File: src/rtl/hamming_uart_rx.sv
// hamming_uart_rx
//   UART receiver carrying a SECDED Hamming-coded payload.
//   Frame: start(0), DATA_WIDTH+5 code bits LSB-first, stop(1).
//   Code bit i is Hamming position i+1. Parity sits at positions 1,2,4,8 and
//   data fills the other positions in ascending order. The last code bit is the
//   overall even parity.
//
// Ports
//   clk_50M           : clock
//   rst_n             : asynchronous active-low reset
//   rx                : serial line (asynchronous, idle high)
//   rx_data           : decoded payload, held until the handshake
//   rx_valid          : rx_data and the err_* flags are valid
//   rx_ready          : consumer accepts the word while rx_valid=1
//   err_corrected     : a single-bit error was corrected (qualified by rx_valid)
//   err_uncorrectable : a double error was detected, so rx_data is raw (qualified by rx_valid)
//   err_frame         : one-cycle pulse when the stop bit is sampled low
//   overrun           : one-cycle pulse when a completed frame is dropped
module hamming_uart_rx #(
    parameter int CYCLES_PER_BIT = 434,
    parameter int DATA_WIDTH     = 8
) (
    input  logic                  clk_50M,
    input  logic                  rst_n,
    input  logic                  rx,
    output logic [DATA_WIDTH-1:0] rx_data,
    output logic                  rx_valid,
    input  logic                  rx_ready,
    output logic                  err_corrected,
    output logic                  err_uncorrectable,
    output logic                  err_frame,
    output logic                  overrun
);
    localparam int N  = DATA_WIDTH + 5;
    localparam int CW = $clog2(CYCLES_PER_BIT + 1);
    localparam int IW = $clog2(N);
    localparam logic [CW-1:0] MID  = CW'((CYCLES_PER_BIT - 1) / 2);
    localparam logic [CW-1:0] LAST = CW'(CYCLES_PER_BIT - 1);
    localparam logic [N-1:0]  ONE  = N'(1);

    // Hamming position that carries data bit j (skip the powers of two).
    function automatic int data_pos(input int j);
        int r;
        int k;
        r = 0;
        k = 0;
        for (int pos = 3; pos < 16; pos++) begin
            if ((pos & (pos - 1)) != 0) begin
                if (k == j) r = pos;
                k++;
            end
        end
        return r;
    endfunction

    typedef enum logic [2:0] {IDLE, START, DATA, STOP, DECODE, WAIT_HIGH} state_t;

    state_t          state, state_nxt;
    logic [CW-1:0]   cnt, cnt_nxt;
    logic [IW-1:0]   idx, idx_nxt;
    logic [N-1:0]    code;
    logic            rx_m, rx_s;
    logic            shift_en, frame_bad, dec_en;

    // Two-flop synchroniser. It resets to idle-high so that reset is never seen as a start bit.
    always_ff @(posedge clk_50M or negedge rst_n) begin
        if (!rst_n) begin
            rx_m <= 1'b1;
            rx_s <= 1'b1;
        end else begin
            rx_m <= rx;
            rx_s <= rx_m;
        end
    end

    always_ff @(posedge clk_50M or negedge rst_n) begin
        if (!rst_n) begin
            state <= IDLE;
            cnt   <= '0;
            idx   <= '0;
            code  <= '0;
        end else begin
            state <= state_nxt;
            cnt   <= cnt_nxt;
            idx   <= idx_nxt;
            // LSB-first: after N shifts the first received bit lands in code[0].
            if (shift_en) code <= {rx_s, code[N-1:1]};
        end
    end

    always_comb begin
        state_nxt = state;
        cnt_nxt   = cnt;
        idx_nxt   = idx;
        shift_en  = 1'b0;
        frame_bad = 1'b0;
        dec_en    = 1'b0;
        case (state)
            IDLE: begin
                cnt_nxt = '0;
                idx_nxt = '0;
                if (!rx_s) state_nxt = START;
            end
            START: begin
                // Re-check at mid start bit. Counting from 0 in DATA then samples mid-bit.
                if (cnt == MID) begin
                    cnt_nxt   = '0;
                    state_nxt = rx_s ? IDLE : DATA;
                end else begin
                    cnt_nxt = cnt + 1'b1;
                end
            end
            DATA: begin
                if (cnt == LAST) begin
                    cnt_nxt  = '0;
                    shift_en = 1'b1;
                    if (idx == IW'(N - 1)) state_nxt = STOP;
                    else                   idx_nxt   = idx + 1'b1;
                end else begin
                    cnt_nxt = cnt + 1'b1;
                end
            end
            STOP: begin
                if (cnt == LAST) begin
                    cnt_nxt = '0;
                    if (rx_s) begin
                        state_nxt = DECODE;
                    end else begin
                        frame_bad = 1'b1;
                        state_nxt = WAIT_HIGH;
                    end
                end else begin
                    cnt_nxt = cnt + 1'b1;
                end
            end
            DECODE: begin
                dec_en    = 1'b1;
                state_nxt = IDLE;
            end
            WAIT_HIGH: if (rx_s) state_nxt = IDLE;
            default:   state_nxt = IDLE;
        endcase
    end

    // SECDED decode of the captured code word.
    logic [3:0]            syn;
    logic                  par;
    logic [N-1:0]          fixed;
    logic                  corr, unc;
    logic [DATA_WIDTH-1:0] dec_data;

    always_comb begin
        syn = '0;
        for (int i = 0; i < N - 1; i++) begin
            if (code[i]) syn = syn ^ 4'(i + 1);
        end
        par   = ^code;
        fixed = code;
        corr  = 1'b0;
        unc   = 1'b0;
        if (syn == 4'd0) begin
            corr = par;                             // error in the overall parity bit only
        end else if (par && (int'(syn) <= N - 1)) begin
            fixed = code ^ (ONE << (syn - 4'd1));   // flip position syn
            corr  = 1'b1;
        end else begin
            unc = 1'b1;                             // even error count, or syndrome off the end
        end
    end

    for (genvar j = 0; j < DATA_WIDTH; j++) begin : g_dat
        localparam int P = data_pos(j);
        assign dec_data[j] = fixed[P-1];
    end

    // Single-entry output slot. A handshake in the DECODE cycle frees the slot.
    always_ff @(posedge clk_50M or negedge rst_n) begin
        if (!rst_n) begin
            rx_data           <= '0;
            rx_valid          <= 1'b0;
            err_corrected     <= 1'b0;
            err_uncorrectable <= 1'b0;
            err_frame         <= 1'b0;
            overrun           <= 1'b0;
        end else begin
            err_frame <= frame_bad;
            overrun   <= 1'b0;
            if (rx_valid && rx_ready) rx_valid <= 1'b0;
            if (dec_en) begin
                if (!rx_valid || rx_ready) begin
                    rx_valid          <= 1'b1;
                    rx_data           <= dec_data;
                    err_corrected     <= corr;
                    err_uncorrectable <= unc;
                end else begin
                    overrun <= 1'b1;
                end
            end
        end
    end
endmodule
File: config.mk
export PLATFORM = ihp-sg13g2
export DESIGN_NAME = hamming_uart_rx
export DESIGN_NICKNAME = d
export VERILOG_FILES = /design/src/rtl/hamming_uart_rx.sv
export SDC_FILE = /design/constraint.sdc
export NUM_CORES = 1
export LEC_CHECK = 0
export BUFFER_PORTS_ARGS = -buffer_cell sg13g2_buf_2
export CAP_MARGIN = 20
export CELL_PAD_IN_SITES_DETAIL_PLACEMENT = 1
export CELL_PAD_IN_SITES_GLOBAL_PLACEMENT = 1
export CORE_MARGIN = 20
export CORE_UTILIZATION = 40
export CTS_BUF_LIST = sg13g2_buf_8 sg13g2_buf_16
export CTS_CLUSTER_SIZE = 7
export DETAILED_ROUTE_END_ITERATION = 7
export PLACE_DENSITY = 0.66
export SYNTH_ARGS = -nofsm -noshare
export SYNTH_HDL_FRONTEND = slang
export SYNTH_SLANG_ARGS = --single-unit
export TNS_END_PERCENT = 10
File: constraint.sdc
create_clock -name clk_50M -period 2 [get_ports clk_50M]
set_clock_uncertainty 0.1 [all_clocks]
set_input_delay 0.1 -clock clk_50M [delete_from_list [all_inputs] [get_ports clk_50M]]
set_output_delay 0.1 -clock clk_50M [all_outputs]
set_load 0.02 [all_outputs]
==> results of run 1 <==
## registers in the layout, summed over array words and instances (netlist names)
name	count
cnt	9
code	13
err_corrected	1
err_frame	1
err_uncorrectable	1
idx	4
overrun	1
rx_data	8
rx_m	1
rx_s	1
rx_valid	1
state	3
## stage by stage
step	utilization [%]	cells	worst slack, ps	area [um^2]	total power [mW]
2_1_floorplan	-	247	557	4300	1.49
3_3_place_gp	44.5	273	290	4510	1.56
3_5_place_dp	44.5	273	263	4510	1.56
4_1_cts	47.0	287	253	4760	2.14
5_1_grt	47.0	287	137	4760	2.22
6_report	47.0	287	230	4760	2.12
## worst paths after layout
check                         start         end  depth (start not counted)
setup / recovery           code[10]  rx_data[3]                          6
hold / removal                rst_n      idx[1]                          1
setup reg to reg           code[10]  rx_data[3]                          6
hold reg to reg                rx_m        rx_s                          0
max in group asynchronous     rst_n     code[7]                          3
min in group clk_50M       rx_ready     overrun                          3
## power groups by stage
stage                     Clock (mW)  Combinational [mW]  Sequential [mW]
after floorplan                    0               0.160             1.33
after global placement             0               0.208             1.35
after detailed placement           0               0.210             1.35
after CTS                      0.594               0.213             1.34
after global routing           0.626               0.245             1.35
final                          0.571               0.214             1.34
## routing by layer
metal,wire [um],vias up,GRT usage [%]
Metal3,3590,17,9.22
Metal2,3670,864,12.4
Metal5,0,-,0
Metal1,-,984,-
Metal4,91,0,0
## cells in the final DEF, fill, tap and decap left out, types with 2 or more instances in the layout
| master | n |
|---|---|
| xor2_1 | 6 |
| buf_2 | 16 |
| a22oi_1 | 3 |
| buf_8 | 9 |
| buf_1 | 16 |
| a21o_1 | 3 |
| or4_2 | 3 |
| nor2b_1 | 2 |
| inv_1 | 13 |
| nand2_1 | 29 |
| mux2_1 | 12 |
| nand2b_1 | 2 |
| nand4_1 | 3 |
| nor4_1 | 3 |
| or2_1 | 4 |
| a21oi_1 | 16 |
| xnor2_1 | 29 |
| nor3_1 | 8 |
| nand3_1 | 9 |
| a221oi_1 | 8 |
| dfrbpq_1 | 44 |
| o21ai_1 | 19 |
| nor2_1 | 21 |
## critical path, stage by stage, from the launching register on
cell and delay (ps):
dfrbpq_1 250, xor2_1 240, xnor2_1 330, nand4_1 260, a221oi_1 220, xnor2_1 170
o21ai_1 70
## cells by family (layout without fill, tap and decap cells)
group / Yosys count / in the layout
muxes: 13 / 13
and+or+nand+nor: 91 / 91
DFF: 44 / 44
AOI/OAI and AO/OA: 49 / 49
buffers and inverters: 15 / 55
xor gates and xnor gates: 35 / 35
## area by class of cell
type	count	area, um^2
fill	665	5380
sequential	44	2160
multi-input combinational	188	2050
timing repair buffer	33	278
clock buffer	9	212
inverter	9	49.0
clock inverter	4	21.8
## repair_timing
action,4_1_cts,5_1_grt
hold buffers,1,0
setup buffers,0,0
endpoints found under the hold margin,1,0
==> run metrics, run 1 <==
status complete, no violations; Post-CTS Resized 0; vias in the first global route 2,091; n_diodes 0; drt pass-1 iters 4; antenna viol nets, final 0; combinational power share between 10 and 15%; Detailed Route WL 7350 um; Via Count 1,865; Setup crit start kind register; Max Cap Viol 0; total track usage 5.33%; IO Count 17; Clock Tree Buf Depth 2; DR iter-0 viols 102; Internal Dissipation 1.70 mW; GPL Wtd Cong 0.461; Layout area overhead 10.8%; simple-gate share of the synthesized area 18.6%; fraction of layout cells with a size suffix above 1 10.8%; Setup-failing EPs final 0; Remaining DRCs 0; first-pass GRT wire length approximately 12,000 um; Yosys cell types 30; CTS sink cnt 44; cts bufs inserted 9; post-synthesis compound-gate area fraction roughly an eighth; leak pwr 337 nW; average cell area after synthesis around 17 um^2; final setup TNS 0 ps; Gate Count Post-Synth 247; Die Span Y 144 um; RSZ-0062 raised after global routing no; slack of the worst reg-to-reg path 230 ps; num tapcells 0; final hold violation count 0; Die X 144 um; CTS tree built; routed wire length per instance approximately 26 um; main combinational cell family by area after synthesis simple AND/OR/NAND/NOR gates; Initial Util roughly 42%; synth cell count leaders dfrbpq_1, nand2_1, xnor2_1, nor2_1, o21ai_1; synthesized netlist net count 251; flops & latches, synth 44; sequential share of power between 60% and 70%; largest fanout on the critical path 7; nets 289; clock latency on the worst-skew pair roughly 170 ps; largest net degree at the start of global routing 9; final slew viol count 0; Synth top area share 50.1%; mux cell area share after synthesis 5.53%; count leader, synth dfrbpq_1; total global routing overflow 0; Via density 6.50; Top FF cell, synth dfrbpq_1; critical path endpoint category register; min Tclk post-route ~1800 ps; critical path data arrival time roughly 1700 ps; clock network fraction of design power 26.9%; core area 10,100 um^2; slew at the pin closest to its max-slew limit 328 ps; yosys warns 1; root buf cell buf_8; Net Sw Power about 420 uW; hpwl dp ~5600 um; worst endpoint required time ~2000 ps; xor/xnor cell area share of the yosys netlist between 10% and 20%; Buffers on Ports 16; fin crit share 88.5%; post-synthesis sequential area ratio between 50 and 60%; Crit Path Category reg2reg; Hold WC Path Type in2async; Hold WS 62.3 ps; synth top area cells dfrbpq_1, xnor2_1, mux2_1; initial antenna violation count 0; Slew HR 86.9%; Core Rows 26; pins over their fanout limit 0; synthesized area between 4000 and 5000 um^2; Net Sw Frac between 10% and 20%; CTS clock-pin slew for the worst setup and hold paths 30 ps; Fmax about 0.56 GHz; largest area contributor in the netlist dfrbpq_1; Die Footprint 20,600 um^2; maximum vdd drop between 0.003 and 0.004 V; PD cells 445 nW/um^2; H-tree Lvls 3
(Power assumes the default switching activity.)
==> inputs of run 2 (changes only) <==
PLACE_DENSITY = unset   (was 0.66)
PLACE_DENSITY_LB_ADDON = 0.1   (was unset)
==> run 2 against run 1 <==
  * Global-route usage down 0.13 points
  * Sequential power about the same
  * Register-to-register slack better by 90 ps
  * Final cell count down 0.35%
  * Worst setup slack better by 89 ps
  * First-iteration DRC count down 17%
  * Clock power up 1%
  * Critical path type unchanged
  * Worst hold slack worse by 12 ps
  * Core utilization about the same
  * Largest cell class unchanged
  * Clock-buffer cell count unchanged
  * Power up 0.26%
==> run metrics, run 2 (synthesis results as in run 1) <==
DP Area 4520 um^2; slew at the pin closest to its max-slew limit 310 ps; total global routing overflow 0; Clock Tree Buf Depth 2; CTS sink cnt between 40 and 50; CP max stage delay 320 ps; nets 288; cts bufs inserted 9; pins over their fanout limit 0; slack of the worst reg-to-reg path 320 ps; Crit Path Category reg2reg; # fillers 661; Buffers on Ports 16; hold-fix buffers at CTS 1; CP Depth 6; root buf cell buf_8; fraction of layout cells with a size suffix above 1 11.5%; most used cell, CP xnor2_1; CP top delay family XOR/XNOR gates; worst endpoint required time 1940 ps; Max Cap Viol 0; Setup crit start kind register; Biggest register code; RSZ-0062 raised after global routing no; hold path startpoint rx_ready; first-pass GRT wire length 11,900 um; Hold WC Path Type in2reg; critical path data arrival time 1620 ps; Post-Layout Inst Area about 4800 um^2; worst hold endpoint overrun; Setup-failing EPs final 0; CTS tree built; final hold violation count 0; antenna viol nets, final 0; Detailed Route WL around 7200 um; number of flip-flops in the largest register 13; Via Count 1,838; CTS clock-pin slew for the worst setup and hold paths 30 ps; min Tclk post-route around 1700 ps; maximum vdd drop approximately 0.008 V; Slew HR about 88%; Post-CTS Resized 0; largest net degree at the start of global routing 9; core area 10,100 um^2; routed wire length per instance 25.2 um; GPL Wtd Cong 0.468; Via density 6.43; worst r2r path cells 6; Remaining DRCs 0; CP cell instances xor2_1, xnor2_1, nand4_1, a221oi_1, xnor2_1, o21ai_1; post-CTS setup buffers 0; total track usage 5.20%; IO Count 17; critical path endpoint category register; most frequent cells in the layout dfrbpq_1, nand2_1, xnor2_1, nor2_1, o21ai_1; clock latency on the worst-skew pair 170 ps; fin crit share 84.1%; Metal4 wire length about 58 um; leak pwr 337 nW; Crit Reg-Reg Startpoint code[10]; Die Span Y 144 um; most common cell after layout, fill and taps aside dfrbpq_1; WP buf/inv 0; H-tree Lvls 3; final slew viol count 0; biggest regs code x13, cnt x9, rx_data x8; PD cells roughly 450 nW/um^2; grt Metal3 use 9.34%; CP max-delay cell xnor2_1; DR iter-0 viols 85; Layout area overhead 10.8%; vias in the first global route 2,060; Fmax 0.595 GHz; Metal3 WL post-DR 3740 um; largest fanout on the critical path 7; n_diodes 0; status complete, no violations; RR Endpoint rx_data[5]; Initial Util 42.4%; hpwl dp 5400 um; initial antenna violation count 0; Die Footprint 20,600 um^2; Core Rows 26; drt pass-1 iters 4; DRT Metal2 WL 3410 um; GRT busiest layer Metal2; final setup TNS 0 ps; Metal4 usage 0%; worst hold stages 3; Metal2 Resource Use GR 11.7%; Die X 144 um; num tapcells 0
[run 2: how the worst max path moves through the flow]
stage             start          to
6_report       code[10]  rx_data[5]
4_1_cts        code[10]  rx_data[3]
5_1_grt        code[10]  rx_data[5]
3_3_place_gp   code[10]  rx_data[3]
2_1_floorplan  code[10]  rx_data[4]
3_5_place_dp   code[10]  rx_data[3]
[run 2: worst register-to-register path: stages, from the launching register on]
cell      delay (ps)
dfrbpq_1         240
xor2_1           230
xnor2_1          320
nand4_1          250
a221oi_1         210
xnor2_1          110
o21ai_1           90
[run 2: area by class of cell]
class                      instances  area (um^2)  share of cell area (%)
inverter                           9         49.0                    1.03
clock buffer                       9          212                    4.45
sequential                        44         2160                    45.2
clock inverter                     4         21.8                   0.457
multi-input combinational        188         2050                    43.0
timing repair buffer              32          279                    5.86
[run 2: routing by layer]
metal,part of all wire (%),vias up
Metal4,0.80,0
Metal5,0,-
Metal1,-,976
Metal2,47,852
Metal3,52,10
[run 2: where the power goes]
group          internal [mW]  switching, mW
sequential              1.28         0.0570
clock                  0.337          0.240
combinational         0.0831          0.129
[run 2: per-stage QoR]
stage          hold slack [ps]  util, %  total power, mW  cells  setup slack, ps
2_1_floorplan             50.8        -             1.49    247              557
3_3_place_gp              85.5     44.5             1.56    272              334
3_5_place_dp              89.2     44.5             1.56    272              337
4_1_cts                   47.9     47.0             2.15    286              321
5_1_grt                   59.6     47.0             2.22    286              185
6_report                  50.8     47.0             2.13    286              319
==> inputs of run 3 (changes only) <==
clock period = 1.61 ns   (was 2 ns; I/O delays follow)
==> run 3 against run 2 <==
  * Flip-flop and latch count unchanged
  * Power increased by 25%
  * Sequential share of layout area decreased by 1.3 points
  * Die area unchanged
  * Critical endpoint is now rx_data[4]
  * Combinational power increased by 43%
  * Global-route usage increased by 0.27 points
  * Worst setup slack got worse by 220 ps
  * Register-to-register slack got worse by 220 ps
  * Fmax increased by 11%
  * Worst hold slack got worse by 35 ps
  * Largest power group unchanged
==> run metrics, run 3 (synthesis results as in run 1) <==
status complete, no violations; first-pass GRT wire length 12,400 um; H-tree Lvls 3; sequential share of power 61.8%; Via Count 1,931; final setup TNS 0 ps; root buf cell buf_8; GPL Wtd Cong 0.466; Die Footprint 20,600 um^2; drt pass-1 iters 4; fin cells 306; most used cell, CP xnor2_1; cts bufs inserted 9; number of flip-flops in the largest register 13; Fmax 0.661 GHz; Placed Cells between 200 and 300; Biggest register code; Internal Dissipation 2.12 mW; largest net degree at the start of global routing 9; total global routing overflow 0; Post-CTS Resized 0; Die X approximately 140 um; Net Sw Power 529 uW; antenna viol nets, final 0; CP max-delay cell or4_2; largest fanout on the critical path 6; Remaining DRCs 0; pins over their fanout limit 0; Initial Util 42.4%; worst endpoint required time 1560 ps; vias in the first global route 2,108; final setup margin 97.7 ps; min Tclk post-route ~1500 ps; num tapcells 0; Via density 6.31; RSZ-0062 raised after global routing yes; maximum vdd drop between 0.006 and 0.007 V; critical path endpoint category register; CP Depth 6; n_diodes 0; most frequent cells in the layout dfrbpq_1, buf_1, nand2_1, xnor2_1, nor2_1; combinational power share roughly 11%; PD cells 540 nW/um^2; CTS sink cnt 44; critical path data arrival time roughly 1500 ps; CTS clock-pin slew for the worst setup and hold paths about 30 ps; Crit Path Category reg2reg; DP Area 4640 um^2; Setup crit start kind register; Hold WC Path Type in2async; CP top delay family XOR/XNOR gates; final hold violation count 0; worst setup path startpoint code[6]; slew at the pin closest to its max-slew limit between 200 and 300 ps; Clock Tree Buf Depth 2; core area 10,100 um^2; Buffers on Ports 16; leak pwr 324 nW; clock latency on the worst-skew pair about 180 ps; initial antenna violation count 0; Setup-failing EPs final 0; CTS tree built; IO Count 17; biggest regs code x13, cnt x9, rx_data x8; final slew viol count 0; hpwl dp 5720 um; total track usage under 10%; worst r2r path cells 6; routed wire length per instance 24.6 um; Hold WS 15.4 ps; fraction of layout cells with a size suffix above 1 11.4%; fin crit share between 90 and 100%; Die Span Y 144 um; CP max stage delay around 270 ps; Slew HR 89.2%; clock network fraction of design power 26.8%; Crit Reg-Reg Startpoint code[6]; WP buf/inv 0; Layout area overhead 14.2%; nets 308; final core occ about 48%; CP cell instances xnor2_1, xnor2_1, or4_2, a221oi_1, xnor2_1, o21ai_1; pre-CTS WS ~51 ps; Core Rows 26; Power, Total 2.65 mW; Max Cap Viol 0; Post-Layout Inst Area roughly 5000 um^2; most common cell after layout, fill and taps aside dfrbpq_1; DR iter-0 viols 92; Net Sw Frac about a fifth; Detailed Route WL 7540 um
==> run 3: cell count changes in the layout (fill, tap and decap cells not counted) <==
cell	before	now
buf_2	17	20
buf_1	13	31
buf_4	1	0
==> run 3: area by class of cell <==
cell class                 count  area (um^2)
inverter                       9         49.0
sequential                    44         2160
multi-input combinational    188         2050
timing repair buffer          52          423
clock inverter                 4         21.8
fill                         675         5230
clock buffer                   9          212
==> run 3: worst paths after layout <==
path,end,slack [ps]
worst min register to register,rx_s,100
worst max register to register,rx_data[4],100
min in group clk_50M,overrun,20
worst max-delay path,rx_data[4],100
max in group asynchronous,cnt[4],880
worst min-delay path,code[12],20
==> run 3: repair_timing <==
item	4_1_cts	5_1_grt
setup endpoints to repair	0	8
hold endpoints to repair	1	0
setup buffers	0	3
hold buffers	1	0
==> run 3: layer usage <==
layer   wire [um]  global-route usage, %  part of all wire [%]  up-vias
Metal3       3720                   9.55                    49       16
Metal2       3750                   12.6                    50      893
Metal4         64                      0                  0.85        0
Metal1          -                      -                     -     1022
Metal5          0                      0                     0        -
==> run 3: power groups by stage <==
stage / clock (mW) / sequential [mW] / combinational, mW
finish: 0.711 / 1.64 / 0.303
global route: 0.771 / 1.65 / 0.349
CTS: 0.732 / 1.64 / 0.304
detailed placement: 0 / 1.65 / 0.301
global placement: 0 / 1.65 / 0.299
floorplan: 0 / 1.65 / 0.199
